[config.mk]
export PLATFORM = asap7
export DESIGN_NAME = enc_index_capture_fifo
export DESIGN_NICKNAME = d
export VERILOG_FILES = /design/src/rtl/enc_index_capture_fifo_pkg.sv /design/src/rtl/enc_sync_fifo_core.sv /design/src/rtl/enc_index_capture_fifo.sv
export SDC_FILE = /design/constraint.sdc
export NUM_CORES = 1
export LEC_CHECK = 0
export ABC_AREA = 1
export BUFFER_PORTS_ARGS = -buffer_cell BUFx4_ASAP7_75t_R
export CELL_PAD_IN_SITES_DETAIL_PLACEMENT = 0
export CELL_PAD_IN_SITES_GLOBAL_PLACEMENT = 1
export CORE_MARGIN = 1
export CORE_UTILIZATION = 44
export CORNER = TC
export CTS_BUF_LIST = BUFx2_ASAP7_75t_R
export DETAILED_ROUTE_END_ITERATION = 10
export HOLD_SLACK_MARGIN = 8.0
export PLACE_DENSITY_LB_ADDON = 0.12
export RECOVER_POWER = 100
export SYNTH_ARGS = -nofsm -noshare
export SYNTH_HDL_FRONTEND = slang
export SYNTH_SLANG_ARGS = --single-unit
[constraint.sdc]
# times in ps, capacitances in fF
create_clock -name clk -period 250 [get_ports clk]
set_input_delay 12.5 -clock clk [delete_from_list [all_inputs] [get_ports clk]]
set_output_delay 12.5 -clock clk [all_outputs]
set_load 5 [all_outputs]
[src/rtl/enc_index_capture_fifo_pkg.sv]
// Shared constants for the encoder index capture FIFO and its ring-buffer core.
package enc_index_capture_fifo_pkg;

    // Default index width: 4 bits for the 16x4 encoder tree.
    localparam int unsigned IDX_W_DEFAULT = 4;
    // Default queue depth; must be a power of two, at least 2.
    localparam int unsigned DEPTH_DEFAULT = 4;

    // Occupancy counter width; wide enough to hold DEPTH itself.
    function automatic int unsigned cnt_w(int unsigned depth);
        return $clog2(depth) + 1;
    endfunction

    localparam int unsigned CNT_W_DEFAULT = cnt_w(DEPTH_DEFAULT);

endpackage

[src/rtl/enc_sync_fifo_core.sv]
// Ring-buffer FIFO: storage, read/write pointers and occupancy count.
// The caller qualifies push/pop; push while full is only legal with a
// simultaneous pop.
module enc_sync_fifo_core
    import enc_index_capture_fifo_pkg::*;
#(
    parameter int unsigned WIDTH = IDX_W_DEFAULT,
    parameter int unsigned DEPTH = DEPTH_DEFAULT,
    localparam int unsigned CNT_W = cnt_w(DEPTH),
    localparam int unsigned PTR_W = $clog2(DEPTH)
) (
    input  logic             clk,
    input  logic             rst,
    input  logic             push,
    input  logic             pop,
    input  logic [WIDTH-1:0] wdata,
    output logic [WIDTH-1:0] rdata,
    output logic [CNT_W-1:0] count,
    output logic             full,
    output logic             empty
);

    logic [WIDTH-1:0] mem_q [DEPTH];
    logic [PTR_W-1:0] wr_ptr_q, wr_ptr_d;
    logic [PTR_W-1:0] rd_ptr_q, rd_ptr_d;
    logic [CNT_W-1:0] count_q, count_d;

    // Next-state for pointers and count; power-of-two depth makes the
    // pointer increment wrap from DEPTH-1 to 0 on its own.
    always_comb begin
        wr_ptr_d = wr_ptr_q;
        rd_ptr_d = rd_ptr_q;
        count_d  = count_q;
        if (push) begin
            wr_ptr_d = wr_ptr_q + PTR_W'(1);
        end
        if (pop) begin
            rd_ptr_d = rd_ptr_q + PTR_W'(1);
        end
        unique case ({push, pop})
            2'b10:   count_d = count_q + CNT_W'(1);
            2'b01:   count_d = count_q - CNT_W'(1);
            default: count_d = count_q;
        endcase
    end

    // State registers; reset clears every entry so the head reads zero.
    always_ff @(posedge clk or posedge rst) begin
        if (rst) begin
            for (int i = 0; i < int'(DEPTH); i++) begin
                mem_q[i] <= '0;
            end
            wr_ptr_q <= '0;
            rd_ptr_q <= '0;
            count_q  <= '0;
        end else begin
            if (push) begin
                mem_q[wr_ptr_q] <= wdata;
            end
            wr_ptr_q <= wr_ptr_d;
            rd_ptr_q <= rd_ptr_d;
            count_q  <= count_d;
        end
    end

    // Status comes from the count, so pointer equality is never ambiguous.
    always_comb begin
        rdata = mem_q[rd_ptr_q];
        count = count_q;
        full  = (count_q == CNT_W'(DEPTH));
        empty = (count_q == '0);
    end

endmodule

[src/rtl/enc_index_capture_fifo.sv]
// Capture stage behind the priority-encoder tree: turns changes in the
// encoder's valid/index into events, queues the indices and lets a consumer
// drain them with valid/ready. A sticky flag records events lost to a full
// queue.
module enc_index_capture_fifo
    import enc_index_capture_fifo_pkg::*;
#(
    parameter int unsigned IDX_W = IDX_W_DEFAULT,
    parameter int unsigned DEPTH = DEPTH_DEFAULT,
    localparam int unsigned CNT_W = cnt_w(DEPTH)
) (
    input  logic             clk,
    input  logic             rst,
    input  logic             v_in,
    input  logic [IDX_W-1:0] idx_in,
    output logic             out_valid,
    input  logic             out_ready,
    output logic [IDX_W-1:0] out_idx,
    output logic [CNT_W-1:0] count,
    output logic             full,
    output logic             empty,
    output logic             overflow,
    input  logic             clr_ovf
);

    logic             v_prev_q;
    logic [IDX_W-1:0] idx_prev_q;
    logic             overflow_q, overflow_d;
    logic             evt, push, pop, drop;

    // Event detect and handshake qualification. A held-steady index is one
    // event; a full queue only accepts when the head leaves the same cycle.
    always_comb begin
        evt       = v_in & (~v_prev_q | (idx_in != idx_prev_q));
        out_valid = ~empty;
        pop       = out_valid & out_ready;
        push      = evt & (~full | pop);
        drop      = evt & full & ~pop;
        // Setting beats clearing when both happen together.
        if (drop) begin
            overflow_d = 1'b1;
        end else if (clr_ovf) begin
            overflow_d = 1'b0;
        end else begin
            overflow_d = overflow_q;
        end
    end

    // Previous-sample registers for edge detection plus the sticky flag.
    always_ff @(posedge clk or posedge rst) begin
        if (rst) begin
            v_prev_q   <= 1'b0;
            idx_prev_q <= '0;
            overflow_q <= 1'b0;
        end else begin
            v_prev_q   <= v_in;
            idx_prev_q <= idx_in;
            overflow_q <= overflow_d;
        end
    end

    assign overflow = overflow_q;

    enc_sync_fifo_core #(
        .WIDTH (IDX_W),
        .DEPTH (DEPTH)
    ) u_core (
        .clk   (clk),
        .rst   (rst),
        .push  (push),
        .pop   (pop),
        .wdata (idx_in),
        .rdata (out_idx),
        .count (count),
        .full  (full),
        .empty (empty)
    );

endmodule

==> results of run 1 <==
layout by cell type (no fill, tap or decap):
cell,count
AND3x4,2
AND4x2,3
AO21x1,13
AOI21x1,2
AOI22x1,1
BUFx2,26
BUFx3,22
BUFx4,13
BUFx4f,1
BUFx6f,13
DFFASRHQNx1,29
INVx1,26
INVx2,8
INVx3,1
INVx4,1
NAND2x1,30
NAND2x2,14
NAND3x1,2
NAND3x2,1
NOR2x1,8
NOR2x2,7
NOR3x1,2
OA21x2,8
OAI21x1,8
OAI22x1,1
OR3x2,2
TIEHIx1,29
XNOR2x2,2
XOR2x1,1
XOR2x2,7
metrics by stage:
step | utilization [%] | setup WS, ps
floorplan | - | -31.8
global placement | 56.9 | -14.0
detailed placement | 56.9 | -16.2
CTS | 62.4 | -13.3
global route | 62.8 | -21.6
finish | 62.8 | -12.1
kinds of logic (layout without fill, tap and decap cells):
group,Yosys count,after routing,share of synthesized area (%)
simple gates,71,71,28.6
other cells,1,29,0.170
buf+inv,40,111,9.00
flops,29,29,42.7
compound gates,33,33,13.3
xor+xnor,10,10,6.29
final cells by class:
type | count | area [um2] | area share (%)
Clock buffer | 5 | 0.365 | 1.01
Inverter | 33 | 1.59 | 4.40
Timing Repair Buffer | 70 | 6.79 | 18.8
Sequential cell | 29 | 11.0 | 30.4
Tap cell | 56 | 1.63 | 4.52
Tie cell | 29 | 1.27 | 3.51
Clock inverter | 3 | 0.175 | 0.484
Multi-Input combinational cell | 114 | 13.3 | 36.8
where the power goes:
part / total, W / internal (W) / switching, W
Clock: 0.0000727 / 0.0000234 / 0.0000493
Sequential: 0.000241 / 0.000209 / 0.0000327
Combinational: 0.000578 / 0.000282 / 0.000296
how the worst max path moves through the flow:
stage                          startpoint          endpoint  slack [ps]  cells past startpoint
final                       idx_prev_q[3]  u_core.mem_q[10]         -12                     10
after global routing        idx_prev_q[2]   u_core.mem_q[9]         -22                     10
after CTS                   idx_prev_q[3]   u_core.mem_q[9]         -13                     10
after detailed placement    idx_prev_q[0]   u_core.count[2]         -16                      8
after global placement      idx_prev_q[0]   u_core.count[2]         -14                      8
after floorplan           u_core.count[1]  u_core.mem_q[10]         -32                      9
critical path, delay by kind of cell (launching register included):
kind | cells | cell delay, ps
AOI/OAI and AO/OA | 1 | 16
and+or+nand+nor | 7 | 119
DFF | 1 | 75
buffers and inverters | 2 | 35
flip-flops by register name, summed over array words and instances, names as in the netlist:
signal           flops
u_core.wr_ptr_q      2
u_core.count         3
overflow             1
u_core.rd_ptr_q      2
u_core.mem_q        16
idx_prev_q           4
v_prev_q             1
metal layers:
| layer | track usage, % | routed length, um | vias up |
|---|---|---|---|
| M1 | - | - | 724 |
| M2 | 13.6 | 167 | 942 |
| M3 | 14.8 | 246 | 54 |
| M4 | 2.36 | 26 | 10 |
| M5 | 1.42 | 9 | 0 |
| M6 | 0 | 0 | 0 |
| M7 | 0 | 0 | - |
what timing repair did:
item / 4_1_cts / 5_1_grt
hold endpoints to repair: 35 / 0
setup buffers: 8 / 1
endpoints found under the setup margin: 19 / 28
pin swaps: 15 / 5
gates cloned: 0 / 0
hold buffers: 17 / 0
gates resized for setup: 20 / 10
==> results.md, run 1 <==
- Layout fillers: 326
- CTS clk-pin slew, worst paths: 28 ps
- CTS sink count: 29
- Yosys reg bits: 29
- Critical Path Source Type: flop
- Yosys warnings: 1
- H-tree levels: 2
- Vias/cell: 5.10
- Worst Path Arrival: 296 ps
- R2R Setup Slk: -12 ps
- CTS tree: built
- Wire length per cell: 1.32 um
- Placement Cell Area: 32.7 um2
- Synth cell types: 27
- # diodes: 0
- Worst EP required: 284 ps
- Area grow syn2layout: 40.3%
- Violated checks: negative setup slack
- Async set-reset flop share out of synthesis: 100%
- DRC Markers: 0
- Hpwl dp: 345 um
- Power Total: 0.000892 W
- Slew Limit Fails: 0
- Vias: 1730
- IO Pins: 20
- Tcrit/Tclk final: 105%
- Hold path endpoint: idx_prev_q[2]
- Skew-Pair Late Insertion Delay: 50 ps
- Synth Instances: 184
- First DRT Iteration DRCs: 8
- Fin. Hold Viols: 0
- Setup TNS: -169 ps
- TritonCTS Buffers: 5
- Cell accounting for the most synthesized area: DFFASRHQNx1
- Final nets: 291
- Initial DRT Pass Iterations: 3
- CORE AREA: 57.6 um2
- Die ar.: 93.1 um2
- Cell area after layout: 36.1 um2
- Crit Path Class: flop to flop
- Most used DFF post-synth: DFFASRHQNx1
- Post-synth top area share: 42.7%
- Final setup margin: -12.1 ps
- Tmin final: 262 ps
- FF-to-FF path depth: 10
- Commonest cells in the netlist: NAND2x1, DFFASRHQNx1, INVx1
- Starting density of the core: 44.7%
- FMAX: 3820 MHz
- Count leader, synth: NAND2x1
- CP endpoint kind: flop
- Vias in the first global route: 1771
- Die W: 9.65 um
- Overflow after GRT: 0
- Class of the worst hold path: input port to flop
- Reg-to-Reg End: u_core.mem_q[10]
- Skew final: 4.13 ps
- Status: finished with violations
- Inst Count DP: 306
- Hold path startpoint: idx_in[2]
- Pwr dens: 24700 nW/um2
- Worst R2R Start: idx_prev_q[3]
- Slew margin rel.: 59.6%
- GP Congestion: 0.547
- Total track usage: 6.67%
- Max Cap Viol: 0
- WL final: 449 um
- Final setup violating endpoints: 19
- Clock Path Buffers: 2
- Critical-path top delay cell: DFFASRHQNx1
- # rows: 28
- Seq/Total Area, Yosys: 42.7%
- Layout cell share with drive strength beyond 1: 46.3%
- IO Port Bufs: 19
- Die height: 9.65 um
- First-pass GRT wire length: 777 um
- Sequence of cells on the critical path: NAND2x1 > NAND2x1 > NOR3x1 > AOI21x1 > NAND2x2 > INVx4 > NAND2x2 > BUFx6f > NOR3x1 > NOR2x2
- Syn Area/Cell: 0.140 um2
- Hold slack: 16.8 ps
- Hold Path Depth: 3
- Top cells by area, synth: DFFASRHQNx1, NAND2x1, INVx1
- Root Buffer: BUFx2
- Largest net degree at the start of global routing: 30
- Post-route ant nets: 0
- Worst Path Max Fanout: 4
- Worst slew pin tran: 129 ps
- Pleak: 25.6 nW
- Fin cells: 339
- Mapped cell area: 25.7 um2
- Worst VDD drop: 4.99 mV
- CP max stage delay: 75 ps
- RSZ-0062 raised after global routing: true
Note: power is estimated with default switching activity, not from simulation.
==> run 2: changes to the inputs <==
--- a/config.mk
+++ b/config.mk
@@ -12,7 +12,7 @@
 export CORE_MARGIN = 1
 export CORE_UTILIZATION = 44
 export CORNER = TC
-export CTS_BUF_LIST = BUFx2_ASAP7_75t_R
+export CTS_BUF_LIST = BUFx8_ASAP7_75t_R
 export DETAILED_ROUTE_END_ITERATION = 10
 export HOLD_SLACK_MARGIN = 8.0
 export PLACE_DENSITY_LB_ADDON = 0.12
==> results.md, run 2 (synthesized netlist as in run 1, its figures left out) <==
- Slew margin rel.: 59.6% (about the same)
- Area grow syn2layout: 40.2% (was 40.3%)
- IO Pins: 20 (unchanged)
- Worst R2R Start: idx_prev_q[0] (was idx_prev_q[3])
- Initial DRT Pass Iterations: 4 (was 3)
- Pre-CTS WS: -16.2 ps (unchanged)
- DR WL M4: 20 um (was 26 um)
- Final setup margin: -7.82 ps (was -12.1 ps)
- M2 WL: 173 um (was 167 um)
- IO Port Bufs: 19 (unchanged)
- Fin. Hold Viols: 0 (unchanged)
- Largest register by flop count: u_core.mem_q (unchanged)
- Class of the worst hold path: input port to flop (unchanged)
- Pwr dens: 26100 nW/um2 (was 24700 nW/um2)
- RSZ-0062 raised after global routing: true (unchanged)
- Tmin final: 258 ps (was 262 ps)
- Skew final: 2.07 ps (was 4.13 ps)
- Layout fillers: 328 (was 326)
- Critical Path Source Type: flop (unchanged)
- Total track usage: 6.67% (about the same)
- Hpwl dp: 345 um (unchanged)
- Crit Path Class: flop to flop (unchanged)
- Tcrit/Tclk final: 103% (was 105%)
- Clock Path Buffers: 2 (unchanged)
- GP Congestion: 0.547 (unchanged)
- # diodes: 0 (unchanged)
- Violated checks: negative setup slack (unchanged)
- Hold Path Depth: 4 (was 3)
- CORE AREA: 57.6 um2 (unchanged)
- Storage element area: 11.0 um2 (unchanged)
- Commonest non-fill, non-tap cell in the layout: NAND2x1 (unchanged)
- Die height: 9.65 um (unchanged)
- Vias in the first global route: 1689 (was 1771)
- Worst Path Max Fanout: 2 (was 4)
- Final setup violating endpoints: 19 (unchanged)
- Die W: 9.65 um (unchanged)
- Layout cell share with drive strength beyond 1: 44.9% (was 46.3%)
- Worst slew pin tran: 129 ps (about the same)
- Worst Path Arrival: 287 ps (was 296 ps)
- Vias/cell: 5.12 (was 5.10)
- Overflow after GRT: 0 (unchanged)
- Wire length per cell: 1.34 um (was 1.32 um)
- M3 WL: 242 um (was 246 um)
- Pleak: 25.6 nW (about the same)
- Reg-to-Reg End: u_core.count[2] (was u_core.mem_q[10])
- Worst VDD drop: 4.92 mV (was 4.99 mV)
- Hold path startpoint: clr_ovf (was idx_in[2])
- Most frequent cells in the layout: NAND2x1, DFFASRHQNx1, TIEHIx1 (unchanged)
- CTS sink count: 29 (unchanged)
- Die ar.: 93.1 um2 (unchanged)
- FF-to-FF path depth: 9 (was 10)
- Worst EP required: 280 ps (was 284 ps)
- CP endpoint kind: flop (unchanged)
- Root Buffer: BUFx8 (was BUFx2)
- Power Total: 0.000941 W (was 0.000892 W)
- Max reg flops: 16 (unchanged)
- Cell area after layout: 36.1 um2 (about the same)
- Slew Limit Fails: 0 (unchanged)
- Final core occ: 62.7% (was 62.8%)
- Hold slack: 12.2 ps (was 16.8 ps)
- R2R Setup Slk: -8 ps (was -12 ps)
- Max Cap Viol: 0 (unchanged)
- TritonCTS Buffers: 5 (unchanged)
- # rows: 28 (unchanged)
- Skew-Pair Late Insertion Delay: 46 ps (was 50 ps)
- H-tree levels: 2 (unchanged)
- Placement Cell Area: 32.7 um2 (unchanged)
- First DRT Iteration DRCs: 10 (was 8)
- CTS clk-pin slew, worst paths: 14 ps (was 28 ps)
- DRC Markers: 0 (unchanged)
- Post-route ant nets: 0 (unchanged)
- CTS tree: built (unchanged)
- Multi-input gate area: 13.4 um2 (was 13.3 um2)
- WL final: 446 um (was 449 um)
- First-pass GRT wire length: 763 um (was 777 um)
- Starting density of the core: 44.7% (unchanged)
- Final nets: 284 (was 291)
- Largest net degree at the start of global routing: 30 (unchanged)
- Vias: 1701 (was 1730)
- Status: finished with violations (unchanged)
- FMAX: 3880 MHz (was 3820 MHz)
- Hold path endpoint: overflow (was idx_prev_q[2])
## run 2: cell types whose count changed in the layout (fill, tap and decap cells not counted)
cell    change
INVx1       +1
INVx2       -2
BUFx8       +7
BUFx6f      -6
BUFx4       +5
NOR2x1      -1
NOR2x2      +1
INVx3       -1
BUFx2      -11
## run 2: worst max-delay path by stage
stage                    startpoint               end  cells after the start
global placement      idx_prev_q[0]   u_core.count[2]                      8
detailed placement    idx_prev_q[0]   u_core.count[2]                      8
finish                idx_prev_q[0]   u_core.count[2]                      9
floorplan           u_core.count[1]  u_core.mem_q[10]                      9
CTS                   idx_prev_q[1]   u_core.mem_q[9]                     10
global route          idx_prev_q[1]   u_core.mem_q[9]                     10
## run 2: cell type report
class | count | share of cell area, %
multi-input combinational | 114 | 37.0
tap | 56 | 4.52
tie | 29 | 3.51
clock buffer | 7 | 3.39
sequential | 29 | 30.5
timing repair buffer | 63 | 16.6
clock inverter | 1 | 0.162
inverter | 33 | 4.32
## run 2: worst max-delay path, stage by stage, from the launching register on
cell and delay, ps:
DFFASRHQNx1 63, BUFx3 25, XOR2x2 33, NAND3x1 11
OAI21x1 18, BUFx3 23, NAND3x1 10, NAND2x1 13
NAND2x1 11, XOR2x2 33
## run 2: per-layer routing
layer  vias up  share of wire, %  GRT usage (%)
M1         710                 -              -
M2         944                39           13.9
M3          35                54           14.1
M4          12               4.5           2.63
M5           0               2.0           1.70
M6           0                 0              0
M7           -                 0              0
## run 2: repair_timing
item	4_1_cts	5_1_grt
hold buffers	11	0
endpoints found under the hold margin	6	0
setup buffers	7	0
resized for setup	10	7
pin swaps	13	8
endpoints found under the setup margin	16	28
## run 2: power breakdown
group / internal (W) / switching, W / total, W
combinational: 0.000261 / 0.000290 / 0.000551
sequential: 0.000210 / 0.0000336 / 0.000244
clock: 0.0000954 / 0.0000508 / 0.000146
## run 2: metrics by stage
| step | setup TNS [ps] | std cells |
|---|---|---|
| CTS | -101 | 332 |
| detailed placement | -137 | 306 |
| global placement | -96.3 | 306 |
| finish | -85.1 | 332 |
| global route | -289 | 332 |
| floorplan | -443 | 212 |
==> run 3: changes to the inputs <==
--- a/config.mk
+++ b/config.mk
@@ -7,10 +7,8 @@
 export LEC_CHECK = 0
 export ABC_AREA = 1
 export BUFFER_PORTS_ARGS = -buffer_cell BUFx4_ASAP7_75t_R
-export CELL_PAD_IN_SITES_DETAIL_PLACEMENT = 0
-export CELL_PAD_IN_SITES_GLOBAL_PLACEMENT = 1
 export CORE_MARGIN = 1
-export CORE_UTILIZATION = 44
+export CORE_UTILIZATION = 55
 export CORNER = TC
 export CTS_BUF_LIST = BUFx8_ASAP7_75t_R
 export DETAILED_ROUTE_END_ITERATION = 10
==> results.md, run 3 (synthesized netlist as in run 1, its figures left out) <==
- Post-route ant nets: 0 (unchanged)
- Initial DRT Pass Iterations: 3 (was 4)
- CORE AREA: 45.9 um2 (was 57.6 um2)
- FF-to-FF path depth: 9 (unchanged)
- Global Route M2 Usage: 15.1% (was 13.9%)
- Critical Path Source Type: flop (unchanged)
- Vias in the first global route: 1747 (was 1689)
- Final setup margin: -17.0 ps (was -7.82 ps)
- Tmin final: 267 ps (was 258 ps)
- Fin cells: 324 (was 332)
- CP Launch Point: idx_prev_q[3] (was idx_prev_q[0])
- Crit Path Class: flop to flop (unchanged)
- Worst R2R Start: idx_prev_q[3] (was idx_prev_q[0])
- WL final: 432 um (was 446 um)
- Slew Limit Fails: 0 (unchanged)
- Sequence of cells on the critical path: NAND2x1 > NAND2x1 > NOR3x1 > AOI21x1 > BUFx3 > NAND3x1 > NAND2x1 > NAND2x1 > XOR2x2 (was BUFx3 > XOR2x2 > NAND3x1 > OAI21x1 > BUFx3 > NAND3x1 > NAND2x1 > NAND2x1 > XOR2x2)
- IO Port Bufs: 19 (unchanged)
- Commonest non-fill, non-tap cell in the layout: NAND2x1 (unchanged)
- Wire length per cell: 1.33 um (was 1.34 um)
- Overflow after GRT: 0 (unchanged)
- Skew-Pair Late Insertion Delay: 47 ps (was 46 ps)
- Root Buffer: BUFx8 (unchanged)
- Tcrit/Tclk final: 107% (was 103%)
- Global route hottest layer: M3 (unchanged)
- CTS clk-pin slew, worst paths: 14 ps (about the same)
- Layout fillers: 232 (was 328)
- Die W: 8.84 um (was 9.65 um)
- Worst VDD drop: 4.87 mV (was 4.92 mV)
- IO Pins: 20 (unchanged)
- FMAX: 3750 MHz (was 3880 MHz)
- Vias: 1719 (was 1701)
- Class of the worst hold path: input port to flop (unchanged)
- Slew margin rel.: 58.9% (was 59.6%)
- Status: finished with violations (unchanged)
- DRC Markers: 0 (unchanged)
- Final setup violating endpoints: 16 (was 19)
- Hpwl dp: 330 um (was 345 um)
- Most frequent cells in the layout: NAND2x1, DFFASRHQNx1, TIEHIx1 (unchanged)
- M3 Usage GRT: 16.2% (was 14.1%)
- Die ar.: 78.2 um2 (was 93.1 um2)
- First DRT Iteration DRCs: 17 (was 10)
- Vias/cell: 5.31 (was 5.12)
- Die height: 8.84 um (was 9.65 um)
- # rows: 25 (was 28)
- CTS tree: built (unchanged)
- H-tree levels: 2 (unchanged)
- Max reg flops: 16 (unchanged)
- First-pass GRT wire length: 757 um (was 763 um)
- CP endpoint kind: flop (unchanged)
- CTS sink count: 29 (unchanged)
- Max Cap Viol: 0 (unchanged)
- Skew final: 2.43 ps (was 2.07 ps)
- Hold slack: 11.7 ps (was 12.2 ps)
- Final nets: 282 (was 284)
- Worst Path Max Fanout: 3 (was 2)
- TritonCTS Buffers: 5 (unchanged)
- R2R Setup Slk: -17 ps (was -8 ps)
- # diodes: 0 (unchanged)
- M4 usage: 3.14% (was 2.63%)
- Final core occ: 77.2% (was 62.7%)
- Violated checks: negative setup slack (unchanged)
- Pwr dens: 26300 nW/um2 (was 26100 nW/um2)
- Clock Path Buffers: 2 (unchanged)
- Pleak: 25.0 nW (was 25.6 nW)
- Worst EP required: 279 ps (was 280 ps)
- Inst Count DP: 296 (was 306)
- Starting density of the core: 56.1% (was 44.7%)
- Largest net degree at the start of global routing: 30 (unchanged)
- GP Congestion: 0.526 (was 0.547)
- Most used cell, CP: NAND2x1
- RSZ-0062 raised after global routing: true (unchanged)
- Critical-path top delay cell: DFFASRHQNx1 (unchanged)
- CP max stage delay: 68 ps (was 63 ps)
- Worst Path Arrival: 296 ps (was 287 ps)
- Reg-to-Reg End: u_core.count[2] (unchanged)
- Area grow syn2layout: 37.8% (was 40.2%)
- Fin. Hold Viols: 0 (unchanged)
- Worst setup path end: u_core.count[2] (unchanged)
- Layout cell share with drive strength beyond 1: 44.2% (was 44.9%)
- Worst slew pin tran: 132 ps (was 129 ps)
- Total track usage: 7.68% (was 6.67%)
- Largest register by flop count: u_core.mem_q (unchanged)
-- run 3: worst min path at each step --
stage	from	to	cells after the start
2_1_floorplan	idx_in[0]	idx_prev_q[0]	0
3_3_place_gp	v_in	v_prev_q	1
3_5_place_dp	v_in	v_prev_q	1
4_1_cts	rst	u_core.mem_q[4]	3
5_1_grt	clr_ovf	overflow	4
6_report	clr_ovf	overflow	4
-- run 3: where the power goes --
group / leakage, nW / switching (W) / internal [W] / total (W)
clock: 1.72 / 0.0000500 / 0.0000954 / 0.000145
combinational: 18.2 / 0.000287 / 0.000254 / 0.000542
sequential: 5.08 / 0.0000346 / 0.000210 / 0.000245
total: 25.0 / 0.000372 / 0.000560 / 0.000932
-- run 3: layout make-up --
cell class              instances  area (um2)  area share [%]
tie cells                      29        1.27            3.58
inverters                      33        1.57            4.44
clock buffers                   7        1.22            3.45
well taps                      50        1.46            4.11
clock inverters                 1      0.0583           0.164
repair buffers                 61        5.72            16.1
multi-input cells             114        13.2            37.2
flip-flops and latches         29        11.0            31.0
-- run 3: worst max-delay path: cells and delay by family (launching register included) --
family | cells | cell delay, ps
DFF | 1 | 68
buffers and inverters | 1 | 25
and+or+nand+nor | 6 | 98
AOI/OAI and AO/OA | 1 | 23
xor gates and xnor gates | 1 | 34
-- run 3: routing by layer --
layer	routed length (um)	up-vias
M3	223	63
M2	160	935
M6	0	0
M5	14	0
M4	33	14
M1	-	707
M7	0	-
-- run 3: through the flow --
step / power [W] / setup TNS, ps / cell area (um2) / worst slack (ps)
3_5_place_dp: 0.000759 / -189 / 32.2 / -19.8
3_3_place_gp: 0.000752 / -106 / 32.2 / -13.6
4_1_cts: 0.000929 / -170 / 35.2 / -15.8
5_1_grt: 0.000964 / -350 / 35.5 / -25.2
6_report: 0.000932 / -183 / 35.5 / -17.0
2_1_floorplan: 0.000644 / -443 / 27.6 / -31.8
-- run 3: timing repair --
| item | CTS | global route |
|---|---|---|
| endpoints found under the setup margin | 24 | 24 |
| setup buffers | 8 | 2 |
| gates resized for setup | 6 | 4 |
| hold buffers | 10 | 0 |
| hold endpoints to repair | 6 | 0 |
| pin swaps | 19 | 4 |
